==> config.mk <==
export PLATFORM = asap7
export DESIGN_NAME = femto_tick_gen
export DESIGN_NICKNAME = d
export VERILOG_FILES = /design/src/rtl/femto_tick_gen.sv
export SDC_FILE = /design/constraint.sdc
export NUM_CORES = 1
export LEC_CHECK = 0
export BUFFER_PORTS_ARGS = -buffer_cell BUFx2_ASAP7_75t_R
export CORE_UTILIZATION = 40
export CORNER = BC
export CTS_CLUSTER_DIAMETER = 20
export DETAILED_ROUTE_END_ITERATION = 8
export HOLD_SLACK_MARGIN = 8.0
export RECOVER_POWER = 25
export SLEW_MARGIN = 20
export SYNTH_ARGS = -nofsm -noshare
export SYNTH_HDL_FRONTEND = slang
export SYNTH_SLANG_ARGS = --single-unit
==> constraint.sdc <==
# times in ps, capacitances in fF
create_clock -name clk -period 730 [get_ports clk]
set_input_delay 73 -clock clk [delete_from_list [all_inputs] [get_ports clk]]
set_output_delay 73 -clock clk [all_outputs]
set_load 2 [all_outputs]
==> src/rtl/femto_tick_gen.sv <==
`default_nettype none
// ============================================================================
// femto_tick_gen : multi-channel phase-accumulator tick/enable generator
// Define FEMTO_TICK_SQUARE_EN to build the per-channel square-wave outputs.
// Revision: 1.0
// ============================================================================
module femto_tick_gen #(
  parameter int CHANNELS    = 4,
  parameter int ACC_W       = 24,
  parameter int LOCK_CYCLES = 16
) (
  input  logic                clk,
  input  logic                reset,
  input  logic [CHANNELS-1:0] ch_en,
  input  logic                inc_we,
  input  logic [2:0]          inc_sel,
  input  logic [ACC_W-1:0]    inc_data,
  output logic [CHANNELS-1:0] tick,
  output logic [CHANNELS-1:0] square,
  output logic                locked
);

  localparam logic [0:0]  C_SETTLE    = 1'b0;
  localparam logic [0:0]  C_RUN       = 1'b1;
  localparam logic [15:0] C_LOCK_LAST = 16'(LOCK_CYCLES - 1);

  logic [0:0]                     state_q, state_d;
  logic [15:0]                    lock_cnt_q, lock_cnt_d;
  logic [CHANNELS-1:0][ACC_W-1:0] inc_q, inc_d;
  logic [CHANNELS-1:0][ACC_W-1:0] acc_q, acc_d;
  logic [CHANNELS-1:0]            tick_q, tick_d;
  logic [ACC_W:0]                 sum;

  always_ff @(posedge clk) begin
    if (reset) begin
      state_q    <= C_SETTLE;
      lock_cnt_q <= '0;
      inc_q      <= '0;
      acc_q      <= '0;
      tick_q     <= '0;
    end else begin
      state_q    <= state_d;
      lock_cnt_q <= lock_cnt_d;
      inc_q      <= inc_d;
      acc_q      <= acc_d;
      tick_q     <= tick_d;
    end
  end

  always_comb begin
    state_d    = state_q;
    lock_cnt_d = lock_cnt_q;
    case (state_q)
      C_SETTLE: begin
        lock_cnt_d = lock_cnt_q + 16'd1;
        if (lock_cnt_q == C_LOCK_LAST) begin
          state_d = C_RUN;
        end
      end
      C_RUN: begin
        lock_cnt_d = lock_cnt_q;
      end
      default: begin
        state_d = C_SETTLE;
      end
    endcase
  end

  always_comb begin
    locked = (state_q == C_RUN);
  end

  // Accumulation reads inc_q, so a same-edge write only takes effect next edge.
  always_comb begin
    inc_d  = inc_q;
    acc_d  = acc_q;
    tick_d = '0;
    sum    = '0;
    for (int c = 0; c < CHANNELS; c++) begin
      if (locked && ch_en[c]) begin
        sum       = {1'b0, acc_q[c]} + {1'b0, inc_q[c]};
        acc_d[c]  = sum[ACC_W-1:0];
        tick_d[c] = sum[ACC_W];
      end else begin
        acc_d[c] = '0;
      end
      if (inc_we && (inc_sel == 3'(c))) begin
        inc_d[c] = inc_data;
      end
    end
  end

  assign tick = tick_q;

`ifdef FEMTO_TICK_SQUARE_EN
  logic [CHANNELS-1:0] square_q, square_d;

  always_comb begin
    square_d = '0;
    for (int c = 0; c < CHANNELS; c++) begin
      square_d[c] = acc_d[c][ACC_W-1];
    end
  end

  always_ff @(posedge clk) begin
    if (reset) begin
      square_q <= '0;
    end else begin
      square_q <= square_d;
    end
  end

  assign square = square_q;
`else
  assign square = '0;
`endif

endmodule
`default_nettype wire

### After elaboration in Yosys (flattened, before gate mapping)

Index checks and enable logic that the tools add are counted.

* flip-flop bits (word level): 213
* input port bits: 34
* output and inout bits: 9
* word-level logic and storage cells: 43

* add/subtract/negate cells: 5
* eq/ne operators: 4
* multiplexer cells: 3
* bitwise logic cells: 4
* reduce and logical (&&, ||, !) cells: 13

Operators by type and width (count)
* $add A24 B24 Y25: 4
* $add A16 B1 Y16 const B: 1
* $eq A16 B4 Y1 const B: 1
* $mux W16: 1
* $logic_and A1 B1 Y1: 8
* $reduce_or A2 Y1: 4
* $eq A3 B2 Y1 const B: 2
* $not A1 Y1: 4
* $eq A3 B1 Y1 const B: 1
* $logic_not A3 Y1: 1
* $mux W1: 2

### Depth between registers and ports, before layout

Gate-level depths: netlist (run 1).

* word-level depth: 3
* gate-level depth with buffers: 9
* mapped depth without buffers: 9

### Worst setup path after synthesis (run 1)

OpenSTA, ideal clock, no wires.

* kind: reg2reg
* start: reg inc_q[24] (netlist bit)
* end: reg tick_q[1] (netlist: tick[1])
* setup time: 13.8 ps
* data arrival time: 241.5 ps
* required time: 716.2 ps
* slack: 474.8 ps
* cell stages (with the launch flop): 10
* path buffers: 0
* clock period less this slack: 255.2 ps
* cells stage by stage: DFFHQNx1 > NOR2x1 > FAx1 > OA211x2 > OR3x1 > OA221x2 > OA21x2 > OA21x2 > OR5x1 > OAI21x1

* longest elaborated chain between the ends: 1

Ends and longest elaborated chain
* start: declaration: line 29 `logic [CHANNELS-1:0][ACC_W-1:0] inc_q, inc_d;`
* start signal: assignment: line 44 `inc_q <= inc_d;`
* $add A24 B24 Y25: line 81 `sum = {1'b0, acc_q[c]} + {1'b0, inc_q[c]};`
* end signal: assignment: line 46 `tick_q <= tick_d;`
* end: declaration: line 31 `logic [CHANNELS-1:0] tick_q, tick_d;`

No other way between the ends.
A chain may end at the register's enable or synchronous reset.

### Final worst setup path (run 1)

Ends and elaborated chain as after synthesis.

==> results.md, run 1 <==
* Run status: finished, final reports clean
* Endpoint type of the worst setup path: flop
* DR vias/cell at approximately 7.9
* Final Net Count at 1,482
* Required time worst endpoint at 783 ps
* TritonCTS Sinks at 213
* Total clock buffers created by CTS at 14
* GRT overflow at 0
* Post-place instance area at ~200 µm²
* Setup Fix Bufs, Post-CTS at 0
* Share of layout cells above drive strength 1 at 53.1%
* Class of the tightest hold or removal check: in -> reg
* Number of routed nets with antenna violations at 0
* Cell type of the slowest stage on the worst timing path: DFFHQNx1
* Count of unique library cells instantiated by Yosys at 38
* Number of hold violations in the final report at 0
* Achievable clock frequency at 3.70 GHz
* Clock root buffer master: BUFx8
* Max transition margin at between 30% and 40%
* Min Tclk post-route at approximately 270 ps
* Cell mode on critical path: OA21x2
* Post-cts resize count at 0
* Setup TNS after final layout at 0 ps
* Prevailing post-synth register cell: DFFHQNx1
* Actual transition at the worst max-transition pin at between 200 and 250 ps
* Maximum root-to-sink buffer count at 3
* Max-slew violations at 0
* Starting density of the core at about two fifths
* Detailed-router iteration count before antenna repair at 4
* Chip height at about 24 µm
* Start of the worst register-to-register path: inc_q[24]
* Avg WL per Cell at around 2.4 µm
* Max-Cap Viols at 0
* Clock skew at between 5 and 6 ps
* Number of global-route vias before repair at ~12,000
* Count of vias placed by the detailed router at roughly 13,000
* Cells after synthesis at around 1,400
* Startpoint of the worst setup timing path: inc_q[24]
* Synthesized area per cell at ~0.14 µm²
* Cells along the critical path: NOR2x1 -> FAx1 -> OA211x2 -> OR3x1 -> OA221x2 -> OA21x2 -> OA21x2 -> OR5x1 -> OAI21x1
* Final-report setup violation count at 0
* Final Power at around 930 µW
* Setup repair after global routing missed its margin: no
* Number of top-level pins at between 40 and 50
* First-pass GRT wire length at roughly 6000 µm
* H-Tree Depth at 1
* Critical setup path kind: reg -> reg
* Overall routing resource usage at roughly 7.8%
* Placeable core area at roughly 480 µm²
* Final period util at approximately 37%
* Clock latency on the worst-skew pair at between 60 and 70 ps
* CTS tree: built
* Cell area after layout at 207 µm²
* Largest net degree at the start of global routing at 80
* Die Span X at about 24 µm
* Number of flip-flops and latches in the synthesized netlist at around 210
* Count of routing violations after the opening detailed-route iteration at 238
* Post-CTS Hold Buffers at 0
* Syn. warnings at 1
* Startpoint kind of the worst setup timing path: flop
* Max stage delay on crit path at 48 ps
* Final Wtd Congestion at between 0.5 and 0.6
* Clock slew seen by the registers of the worst setup and hold paths at about 14 ps
* HPWL after DPL at about 2800 µm
* Lkg Pwr at approximately 0.15 µW
* Count of inserted antenna diode cells at 0
* Worst Hold Launch: reset
* Sequential area share after synthesis at a little under a third
* FFs w/ async S/R, synth at 0%
* Quantity of I/O buffers inserted on ports at 38
* DRC violations left at 0
* Max Fanout on Critical Path at 4
* Floorplan die area at between 500 and 600 µm²
* Worst vdd rail ir drop at between 2 and 2.5 mV
* Rows at a little over 80
* Layout-stage area growth over the synthesis result at 4.98%
* Total wire length after detailed routing at 3880 µm
* Worst endpoint data arrival time at ~320 ps
* Post-synth design cell area at just under 200 µm²
* Ratio of total power to cell area at 4510 nW/µm²
## cell families after synthesis
| kind of cell | share of synthesized area [%] |
|---|---|
| XOR/XNOR | 14.8 |
| AO/OA/AOI/OAI | 20.7 |
| adder cells (fa/ha/maj) | 5.33 |
| other | 0.0222 |
| flip-flops | 31.5 |
| buffers and inverters | 3.00 |
| AND/OR/NAND/NOR | 24.7 |
## critical path, delay by kind of cell, from the launching register on
family | cells | cell delay [ps]
AO/OA/AOI/OAI | 5 | 109
adder cells (fa/ha/maj) | 1 | 24
flip-flops | 1 | 48
AND/OR/NAND/NOR | 3 | 76
## final timing paths
check                    to  slack (ps)  cells past startpoint
max reg2reg         tick[1]         460                      9
min reg2reg  lock_cnt_q[14]          44                      1
min           lock_cnt_q[3]          22                      2
max                 tick[1]         460                      9
## cells in the final DEF (no fill, tap or decap), drive strengths merged, types with 34 or more instances in the layout
| cell | count |
|---|---|
| OA211 | 119 |
| OR2 | 90 |
| OA21 | 84 |
| NAND2 | 174 |
| MAJ | 74 |
| BUF | 63 |
| AND2 | 113 |
| XNOR2 | 99 |
| DFFHQN | 213 |
| XOR2 | 83 |
| AO21 | 43 |
| INV | 34 |
## cell usage after synthesis, drive strengths merged, types with 26 or more instances
cell type / count / area share, %
BUF: 62 / 2.3
XOR2: 83 / 6.7
AND2: 113 / 5.0
OR2: 90 / 4.0
OA21: 84 / 4.3
INV: 32 / 0.71
OR3: 27 / 1.2
NOR2: 32 / 1.4
OAI21: 26 / 1.5
AND3: 33 / 1.5
OA211: 119 / 7.0
MAJ: 74 / 4.9
XNOR2: 99 / 8.1
NAND2: 174 / 7.7
AO21: 43 / 1.9
DFFHQN: 213 / 31
## power by group
part	switching [µW]	internal [µW]
combinational	33.9	36.3
clock	172	229
sequential	13.1	450
## registers in the layout, summed over array words and instances (netlist names)
register    cells
lock_cnt_q     16
locked          1
inc_q          96
tick            4
acc_q          96
## cell type report
type,count,area [µm²]
inverter,32,1.40
sequential,213,62.1
fill,2310,277
multi-input combinational,1136,129
clock inverter,3,0.539
tie,4,0.175
tap,162,4.72
timing repair buffer,43,3.16
clock buffer,20,5.79
## routing by layer
metal	up-vias	wire [µm]	global-route usage, %
M4	59	220	1.14
M5	0	63	1.05
M3	421	1870	16.0
M6	0	0	0
M2	7215	1720	19.8
M7	-	0	0
M1	5049	-	-
## metrics by stage
stage / utilization [%] / worst slack [ps] / hold slack [ps] / instances
detailed placement: 41.5 / 441 / 43.8 / 1590
finish: 42.8 / 460 / 22.1 / 1613
global route: 42.8 / 450 / 21.1 / 1613
global placement: 41.5 / 445 / 43.2 / 1590
CTS: 42.8 / 461 / 21.7 / 1613
floorplan: - / 475 / 41.5 / 1447
No activity file was read; power rests on OpenSTA's default activity.
==> run 2: changes to the inputs <==
--- a/config.mk
+++ b/config.mk
@@ -5,6 +5,7 @@
 export SDC_FILE = /design/constraint.sdc
 export NUM_CORES = 1
 export LEC_CHECK = 0
+export ABC_AREA = 1
 export BUFFER_PORTS_ARGS = -buffer_cell BUFx2_ASAP7_75t_R
 export CORE_UTILIZATION = 40
 export CORNER = BC
==> constraint.sdc (replaced) <==
# times in ps, capacitances in fF
create_clock -name clk -period 270 [get_ports clk]
set_input_delay 27 -clock clk [delete_from_list [all_inputs] [get_ports clk]]
set_output_delay 27 -clock clk [all_outputs]
set_load 2 [all_outputs]
==> results.md, run 2 <==
* Synthesized area per cell at 0.122 µm² (was 0.137 µm²)
* Cell type group with the largest total delay on the critical path: simple AND/OR/NAND/NOR gates (was compound AO/OA/AOI/OAI gates)
* CTS tree: built (unchanged)
* Lkg Pwr at 0.154 µW (was 0.147 µW)
* Placeable core area at 528 µm² (was 484 µm²)
* Count of vias placed by the detailed router at 14,149 (was 12,744)
* Count of unique library cells instantiated by Yosys at 39 (was 38)
* Max stage delay on crit path at 50 ps (was 48 ps)
* Max Fanout on Critical Path at 5 (was 4)
* Cells along the critical path: NOR2x2 -> FAx1 -> INVx1 -> NAND3x1 -> OAI21x1 -> AOI21x1 -> NOR2x2 -> OR2x2 -> XOR2x2 -> NOR2x2 (was NOR2x1 -> FAx1 -> OA211x2 -> OR3x1 -> OA221x2 -> OA21x2 -> OA21x2 -> OR5x1 -> OAI21x1)
* Cell with the most instances after synthesis: DFFHQNx1 (unchanged)
* Starting density of the core at 40.3% (was 40.8%)
* Startpoint kind of the worst setup timing path: flop (unchanged)
* Commonest cells in the netlist: DFFHQNx1 (213), NAND2x1 (196), INVx1 (194) (was DFFHQNx1 (213), NAND2x1 (174), OA211x2 (119))
* Clock skew at 6.90 ps (was 5.80 ps)
* Prevailing post-synth register cell: DFFHQNx1 (unchanged)
* Largest net degree at the start of global routing at 49 (was 80)
* Final WS setup at 43.7 ps (was 460 ps)
* Number of routed nets with antenna violations at 0 (unchanged)
* HPWL after DPL at 3240 µm (was 2790 µm)
* Floorplan die area at 627 µm² (was 586 µm²)
* Chip height at 25.0 µm (was 24.2 µm)
* Post-cts resize count at 0 (unchanged)
* Syn. warnings at 1 (unchanged)
* Routed length on M2 at 1800 µm (was 1720 µm)
* Number of flip-flops and latches in the synthesized netlist at 213 (unchanged)
* First-pass GRT wire length at 6650 µm (was 5990 µm)
* Number of non-filler instances in the completed layout at 1,998 (was 1,613)
* Top Registers: acc_q x96, inc_q x96, lock_cnt_q x16 (unchanged)
* Worst vdd rail ir drop at 5.20 mV (was 2.06 mV)
* Clock latency on the worst-skew pair at 66 ps (was 65 ps)
* Cell type of the slowest stage on the worst timing path: DFFHQNx1 (unchanged)
* DRC violations left at 0 (unchanged)
* Final period util at 83.8% (was 37.0%)
* Number of top-level pins at 43 (unchanged)
* Count of routing violations after the opening detailed-route iteration at 275 (was 238)
* FFs w/ async S/R, synth at 0% (unchanged)
* Quantity of I/O buffers inserted on ports at 38 (unchanged)
* Largest cells by area after synthesis: DFFHQNx1 (29%), NAND2x1 (8.1%), OAI21x1 (7.4%) (was DFFHQNx1 (31%), XNOR2x2 (8.0%), NAND2x1 (7.7%))
* Overall routing resource usage at 8.31% (was 7.85%)
* Rows at 85 (was 81)
* Setup Fix Bufs, Post-CTS at 0 (unchanged)
* Max transition margin at 39.7% (was 36.8%)
* Die Span X at 25.0 µm (was 24.2 µm)
* Routed wire length on M3 at 2080 µm (was 1870 µm)
* Commonest cells after routing, fill and taps aside: DFFHQNx1 (213), NAND2x1 (196), INVx1 (194) (was DFFHQNx1 (213), NAND2x1 (174), OA211x2 (119))
* Detailed-router iteration count before antenna repair at 4 (unchanged)
* Number of cells in the design after placement at 1,918 (was 1,590)
* GRT overflow at 0 (unchanged)
* Run status: finished, final reports clean (unchanged)
* Number of global-route vias before repair at 13,171 (was 11,539)
* Worst path bufs/invs at 1 (was 0)
* Share of layout cells above drive strength 1 at 34.6% (was 53.1%)
* Topmost layer with routed signal wires: M5 (unchanged)
* Total wire length after detailed routing at 4230 µm (was 3880 µm)
* Final-report setup violation count at 0 (unchanged)
* Required time worst endpoint at 325 ps (was 783 ps)
* Share of Yosys cell area claimed by the top area cell type at 29.2% (was 31.5%)
* Final Net Count at 1,859 (was 1,482)
* Achievable clock frequency at 4.42 GHz (was 3.70 GHz)
* Most common cell after layout, fill and taps aside: DFFHQNx1 (unchanged)
* Max-slew violations at 0 (unchanged)
* Min Tclk post-route at 226 ps (was 270 ps)
* Cell type with the highest aggregate area in the netlist: DFFHQNx1 (unchanged)
* Maximum root-to-sink buffer count at 3 (unchanged)
* Total clock buffers created by CTS at 14 (unchanged)
* Setup repair after global routing missed its margin: no (unchanged)
* Clock slew seen by the registers of the worst setup and hold paths at 15 ps (was 14 ps)
* Max-Cap Viols at 0 (unchanged)
* Number of hold violations in the final report at 0 (unchanged)
* Setup TNS after final layout at 0 ps (unchanged)
* Post-synth design cell area at 213 µm² (was 197 µm²)
* Class of the tightest hold or removal check: in -> reg (unchanged)
* DR vias/cell at 7.08 (was 7.90)
* Routed length on M4 at 258 µm (was 220 µm)
* Avg WL per Cell at 2.11 µm (was 2.41 µm)
* Final Wtd Congestion at 0.581 (was 0.573)
* Sequential area share after synthesis at 29.2% (was 31.5%)
* Post-placement setup slack at 39.0 ps (was 441 ps)
* Actual transition at the worst max-transition pin at 193 ps (was 202 ps)
* Count of inserted antenna diode cells at 0 (unchanged)
* Cell mode on critical path: NOR2x2 (was OA21x2)
* Clock root buffer master: BUFx8 (unchanged)
* H-Tree Depth at 1 (unchanged)
* TritonCTS Sinks at 213 (unchanged)
* Layout-stage area growth over the synthesis result at 7.55% (was 4.98%)
* Critical setup path kind: reg -> reg (unchanged)
* Cells after synthesis at 1,740 (was 1,444)
* Final Power at 2540 µW (was 934 µW)
* Endpoint type of the worst setup path: flop (unchanged)
* Worst endpoint data arrival time at 282 ps (was 323 ps)
* Fillers at 2,709 (was 2,310)
* Ratio of total power to cell area at 11,100 nW/µm² (was 4510 nW/µm²)
## run 2: where the power goes
group | internal [µW] | total, µW | switching [µW] | leakage, µW
clock | 616 | 1090 | 473 | 0.00611
combinational | 93.6 | 203 | 109 | 0.113
sequential | 1220 | 1240 | 27.0 | 0.0351
total | 1930 | 2540 | 609 | 0.154
## run 2: kinds of logic after synthesis
logic type      share of synthesized area [%]
buf+inv                                  6.81
other cells                            0.0206
simple gates                             28.9
xor+xnor                                 8.10
compound gates                           26.2
flops                                    29.2
fa+ha+maj                               0.755
## run 2: worst reg2reg max path, delay by kind of cell, from the launching register on
family	cells	stage delay (ps)
AO/OA/AOI/OAI	2	45
XOR/XNOR	1	21
adder cells (fa/ha/maj)	1	18
buffers and inverters	1	13
flip-flops	1	50
AND/OR/NAND/NOR	5	71
## run 2: area by class of cell
cell class / count / area, µm² / share of cell area, %
sequential: 213 / 62.1 / 27.2
multi-input combinational: 1244 / 136 / 59.4
timing repair buffer: 105 / 7.93 / 3.47
tap: 170 / 4.96 / 2.17
clock buffer: 19 / 5.72 / 2.50
tie: 4 / 0.175 / 0.0766
inverter: 239 / 11.2 / 4.89
clock inverter: 4 / 0.656 / 0.287
## run 2: worst paths after layout
kind / from / end / slack (ps) / cells after the start
worst max-delay path: inc_q[0] / acc_q[10] / 44 / 10
worst min-delay path: reset / lock_cnt_q[15] / 11 / 5
worst max register to register: inc_q[0] / acc_q[10] / 44 / 10
worst min register to register: lock_cnt_q[2] / lock_cnt_q[2] / 45 / 2
## run 2: layer usage
| layer | GRT usage, % | vias to the layer above |
|---|---|---|
| M1 | - | 5741 |
| M2 | 20.6 | 7905 |
| M3 | 17.1 | 440 |
| M4 | 1.04 | 63 |
| M5 | 1.51 | 0 |
| M6 | 0 | 0 |
| M7 | 0 | - |
## run 2: timing repair
action | 4_1_cts | 5_1_grt
hold endpoints to repair | 123 | 0
endpoints found under the setup margin | 0 | 0
hold buffers | 57 | 0
## run 2: stage by stage
stage          hold WS (ps)  cell area (µm²)  utilization, %
2_1_floorplan          37.4              213               -
3_3_place_gp           43.5              218            41.3
3_5_place_dp           43.8              218            41.3
4_1_cts                8.51              229            43.3
5_1_grt                8.78              229            43.3
6_report               11.2              229            43.3
==> run 3: changes to the inputs <==
--- a/config.mk
+++ b/config.mk
@@ -5,7 +5,7 @@
 export SDC_FILE = /design/constraint.sdc
 export NUM_CORES = 1
 export LEC_CHECK = 0
-export ABC_AREA = 1
+export ABC_AREA = 0
 export BUFFER_PORTS_ARGS = -buffer_cell BUFx2_ASAP7_75t_R
 export CORE_UTILIZATION = 40
 export CORNER = BC
==> constraint.sdc (replaced) <==
# times in ps, capacitances in fF
create_clock -name clk -period 230 [get_ports clk]
set_input_delay 23 -clock clk [delete_from_list [all_inputs] [get_ports clk]]
set_output_delay 23 -clock clk [all_outputs]
set_load 2 [all_outputs]
==> results.md, run 3 (synthesis results as in run 1) <==
* Clock slew seen by the registers of the worst setup and hold paths at 14 ps (was 15 ps)
* Global-route M2 utilization at 20.3% (was 20.6%)
* Max transition margin at 48.5% (was 39.7%)
* Number of top-level pins at 43 (unchanged)
* Avg WL per Cell at 2.21 µm (was 2.11 µm)
* Startpoint kind of the worst setup timing path: flop (unchanged)
* Most common cell after layout, fill and taps aside: DFFHQNx1 (unchanged)
* Class of the tightest hold or removal check: in -> reg (unchanged)
* H-Tree Depth at 1 (unchanged)
* Startpoint of the worst setup timing path: inc_q[24] (was inc_q[0])
* HPWL after DPL at 3030 µm (was 3240 µm)
* Number of cells in the design after placement at 1,778 (was 1,918)
* Detailed-router iteration count before antenna repair at 4 (unchanged)
* CTS tree: built (unchanged)
* Start of the worst register-to-register path: inc_q[24] (was inc_q[0])
* Lkg Pwr at 0.182 µW (was 0.154 µW)
* Overall routing resource usage at 8.55% (was 8.31%)
* Global-route track usage on M4 at 1.09% (was 1.04%)
* Chip height at 24.2 µm (was 25.0 µm)
* Total clock buffers created by CTS at 15 (was 14)
* GRT overflow at 0 (unchanged)
* Clock latency on the worst-skew pair at 65 ps (was 66 ps)
* Starting density of the core at 40.8% (was 40.3%)
* Most Crowded Layer GR: M2 (unchanged)
* Setup TNS after final layout at -64.8 ps (was 0 ps)
* Run status: finished with violations (was finished, final reports clean)
* Clock root buffer master: BUFx8 (unchanged)
* Final Net Count at 1,769 (was 1,859)
* Violations in the final reports: negative setup slack
* Worst endpoint data arrival time at 295 ps (was 282 ps)
* Ratio of total power to cell area at 13,200 nW/µm² (was 11,100 nW/µm²)
* Worst Hold Launch: ch_en[2] (was reset)
* Largest net degree at the start of global routing at 68 (was 49)
* Count of vias placed by the detailed router at 14,005 (was 14,149)
* Die Span X at 24.2 µm (was 25.0 µm)
* Actual transition at the worst max-transition pin at 165 ps (was 193 ps)
* Final WS setup at -9.54 ps (was 43.7 ps)
* Setup repair after global routing missed its margin: yes (was no)
* Number of non-filler instances in the completed layout at 1,901 (was 1,998)
* Maximum root-to-sink buffer count at 3 (unchanged)
* Final Power at 3060 µW (was 2540 µW)
* Max-slew violations at 0 (unchanged)
* Count of routing violations after the opening detailed-route iteration at 255 (was 275)
* Count of inserted antenna diode cells at 0 (unchanged)
* Required time worst endpoint at 285 ps (was 325 ps)
* Worst Hold Slack at 9.05 ps (was 11.2 ps)
* Endpoint type of the worst setup path: flop (unchanged)
* Rows at 81 (was 85)
* Critical setup path kind: reg -> reg (unchanged)
* Commonest cells after routing, fill and taps aside: DFFHQNx1 (210), BUFx3 (205), NAND2x1 (172) (was DFFHQNx1 (213), NAND2x1 (196), INVx1 (194))
* Number of global-route vias before repair at 12,997 (was 13,171)
* DR vias/cell at 7.37 (was 7.08)
* Number of routed nets with antenna violations at 0 (unchanged)
* Top Registers: acc_q x96, inc_q x96, lock_cnt_q x16 (unchanged)
* DRC violations left at 0 (unchanged)
* Placeable core area at 484 µm² (was 528 µm²)
* Final Wtd Congestion at 0.573 (was 0.581)
* Total wire length after detailed routing at 4200 µm (was 4230 µm)
* Min Tclk post-route at 240 ps (was 226 ps)
* Final period util at 104% (was 83.8%)
* Max-Cap Viols at 0 (unchanged)
* Share of layout cells above drive strength 1 at 61.6% (was 34.6%)
* Final-report setup violation count at 17 (was 0)
* Max Fanout on Critical Path at 3 (was 5)
* Quantity of I/O buffers inserted on ports at 38 (unchanged)
* TritonCTS Sinks at 213 (unchanged)
* M3 layer usage reported by global route at 18.4% (was 17.1%)
* Worst vdd rail ir drop at 7.09 mV (was 5.20 mV)
* Layout-stage area growth over the synthesis result at 17.4% (was 7.55%)
* Fillers at 2,432 (was 2,709)
* Floorplan die area at 586 µm² (was 627 µm²)
* Number of hold violations in the final report at 0 (unchanged)
* First-pass GRT wire length at 6530 µm (was 6650 µm)
* Achievable clock frequency at 4.17 GHz (was 4.42 GHz)
* Clock skew at 7.24 ps (was 6.90 ps)
-- run 3: final cells by class --
| class | instances | area (µm²) | area share, % |
|---|---|---|---|
| clock buffer | 24 | 6.08 | 2.62 |
| clock inverter | 1 | 0.408 | 0.176 |
| inverter | 32 | 1.50 | 0.648 |
| multi-input combinational | 1136 | 129 | 55.8 |
| sequential | 213 | 62.2 | 26.8 |
| tap | 162 | 4.72 | 2.04 |
| tie | 4 | 0.175 | 0.0755 |
| timing repair buffer | 329 | 27.3 | 11.8 |
-- run 3: through the flow --
step | util (%) | worst slack, ps | area, µm²
after global routing | 47.9 | -18.1 | 232
after detailed placement | 45.0 | -21.8 | 218
after global placement | 45.0 | -19.6 | 218
after floorplan | - | -25.2 | 198
final | 47.9 | -9.54 | 232
after CTS | 47.7 | -10.6 | 231
-- run 3: timing repair --
action | CTS | global route
resized for setup | 5 | 5
hold buffers | 73 | 3
setup buffers | 13 | 10
endpoints found under the setup margin | 22 | 40
hold endpoints to repair | 144 | 4
pin swaps | 21 | 21
-- run 3: final timing paths --
kind                                        to  slack, ps  cells after the start
worst max register to register         tick[1]        -10                      9
worst max-delay path                   tick[1]        -10                      9
worst min-delay path                 acc_q[48]          9                      5
worst min register to register  lock_cnt_q[14]         43                      1
-- run 3: power breakdown --
part	internal [µW]	switching (µW)	total, µW
clock	744	552	1300
combinational	165	137	302
sequential	1430	26.8	1460
-- run 3: metal layers --
layer / routed length (µm) / vias up
M1: - / 5623
M2: 1770 / 7934
M3: 2130 / 391
M4: 199 / 57
M5: 107 / 0
M6: 0 / 0
M7: 0 / -
-- run 3: critical path: stages, from the launching register on --
cell and delay [ps]:
DFFHQNx1 40, NOR2x1 13, FAx1 21, OA211x2 36, OR3x1 23, OA221x2 25, OA21x2 20, OA21x2 19
OR5x1 29, OAI21x1 7
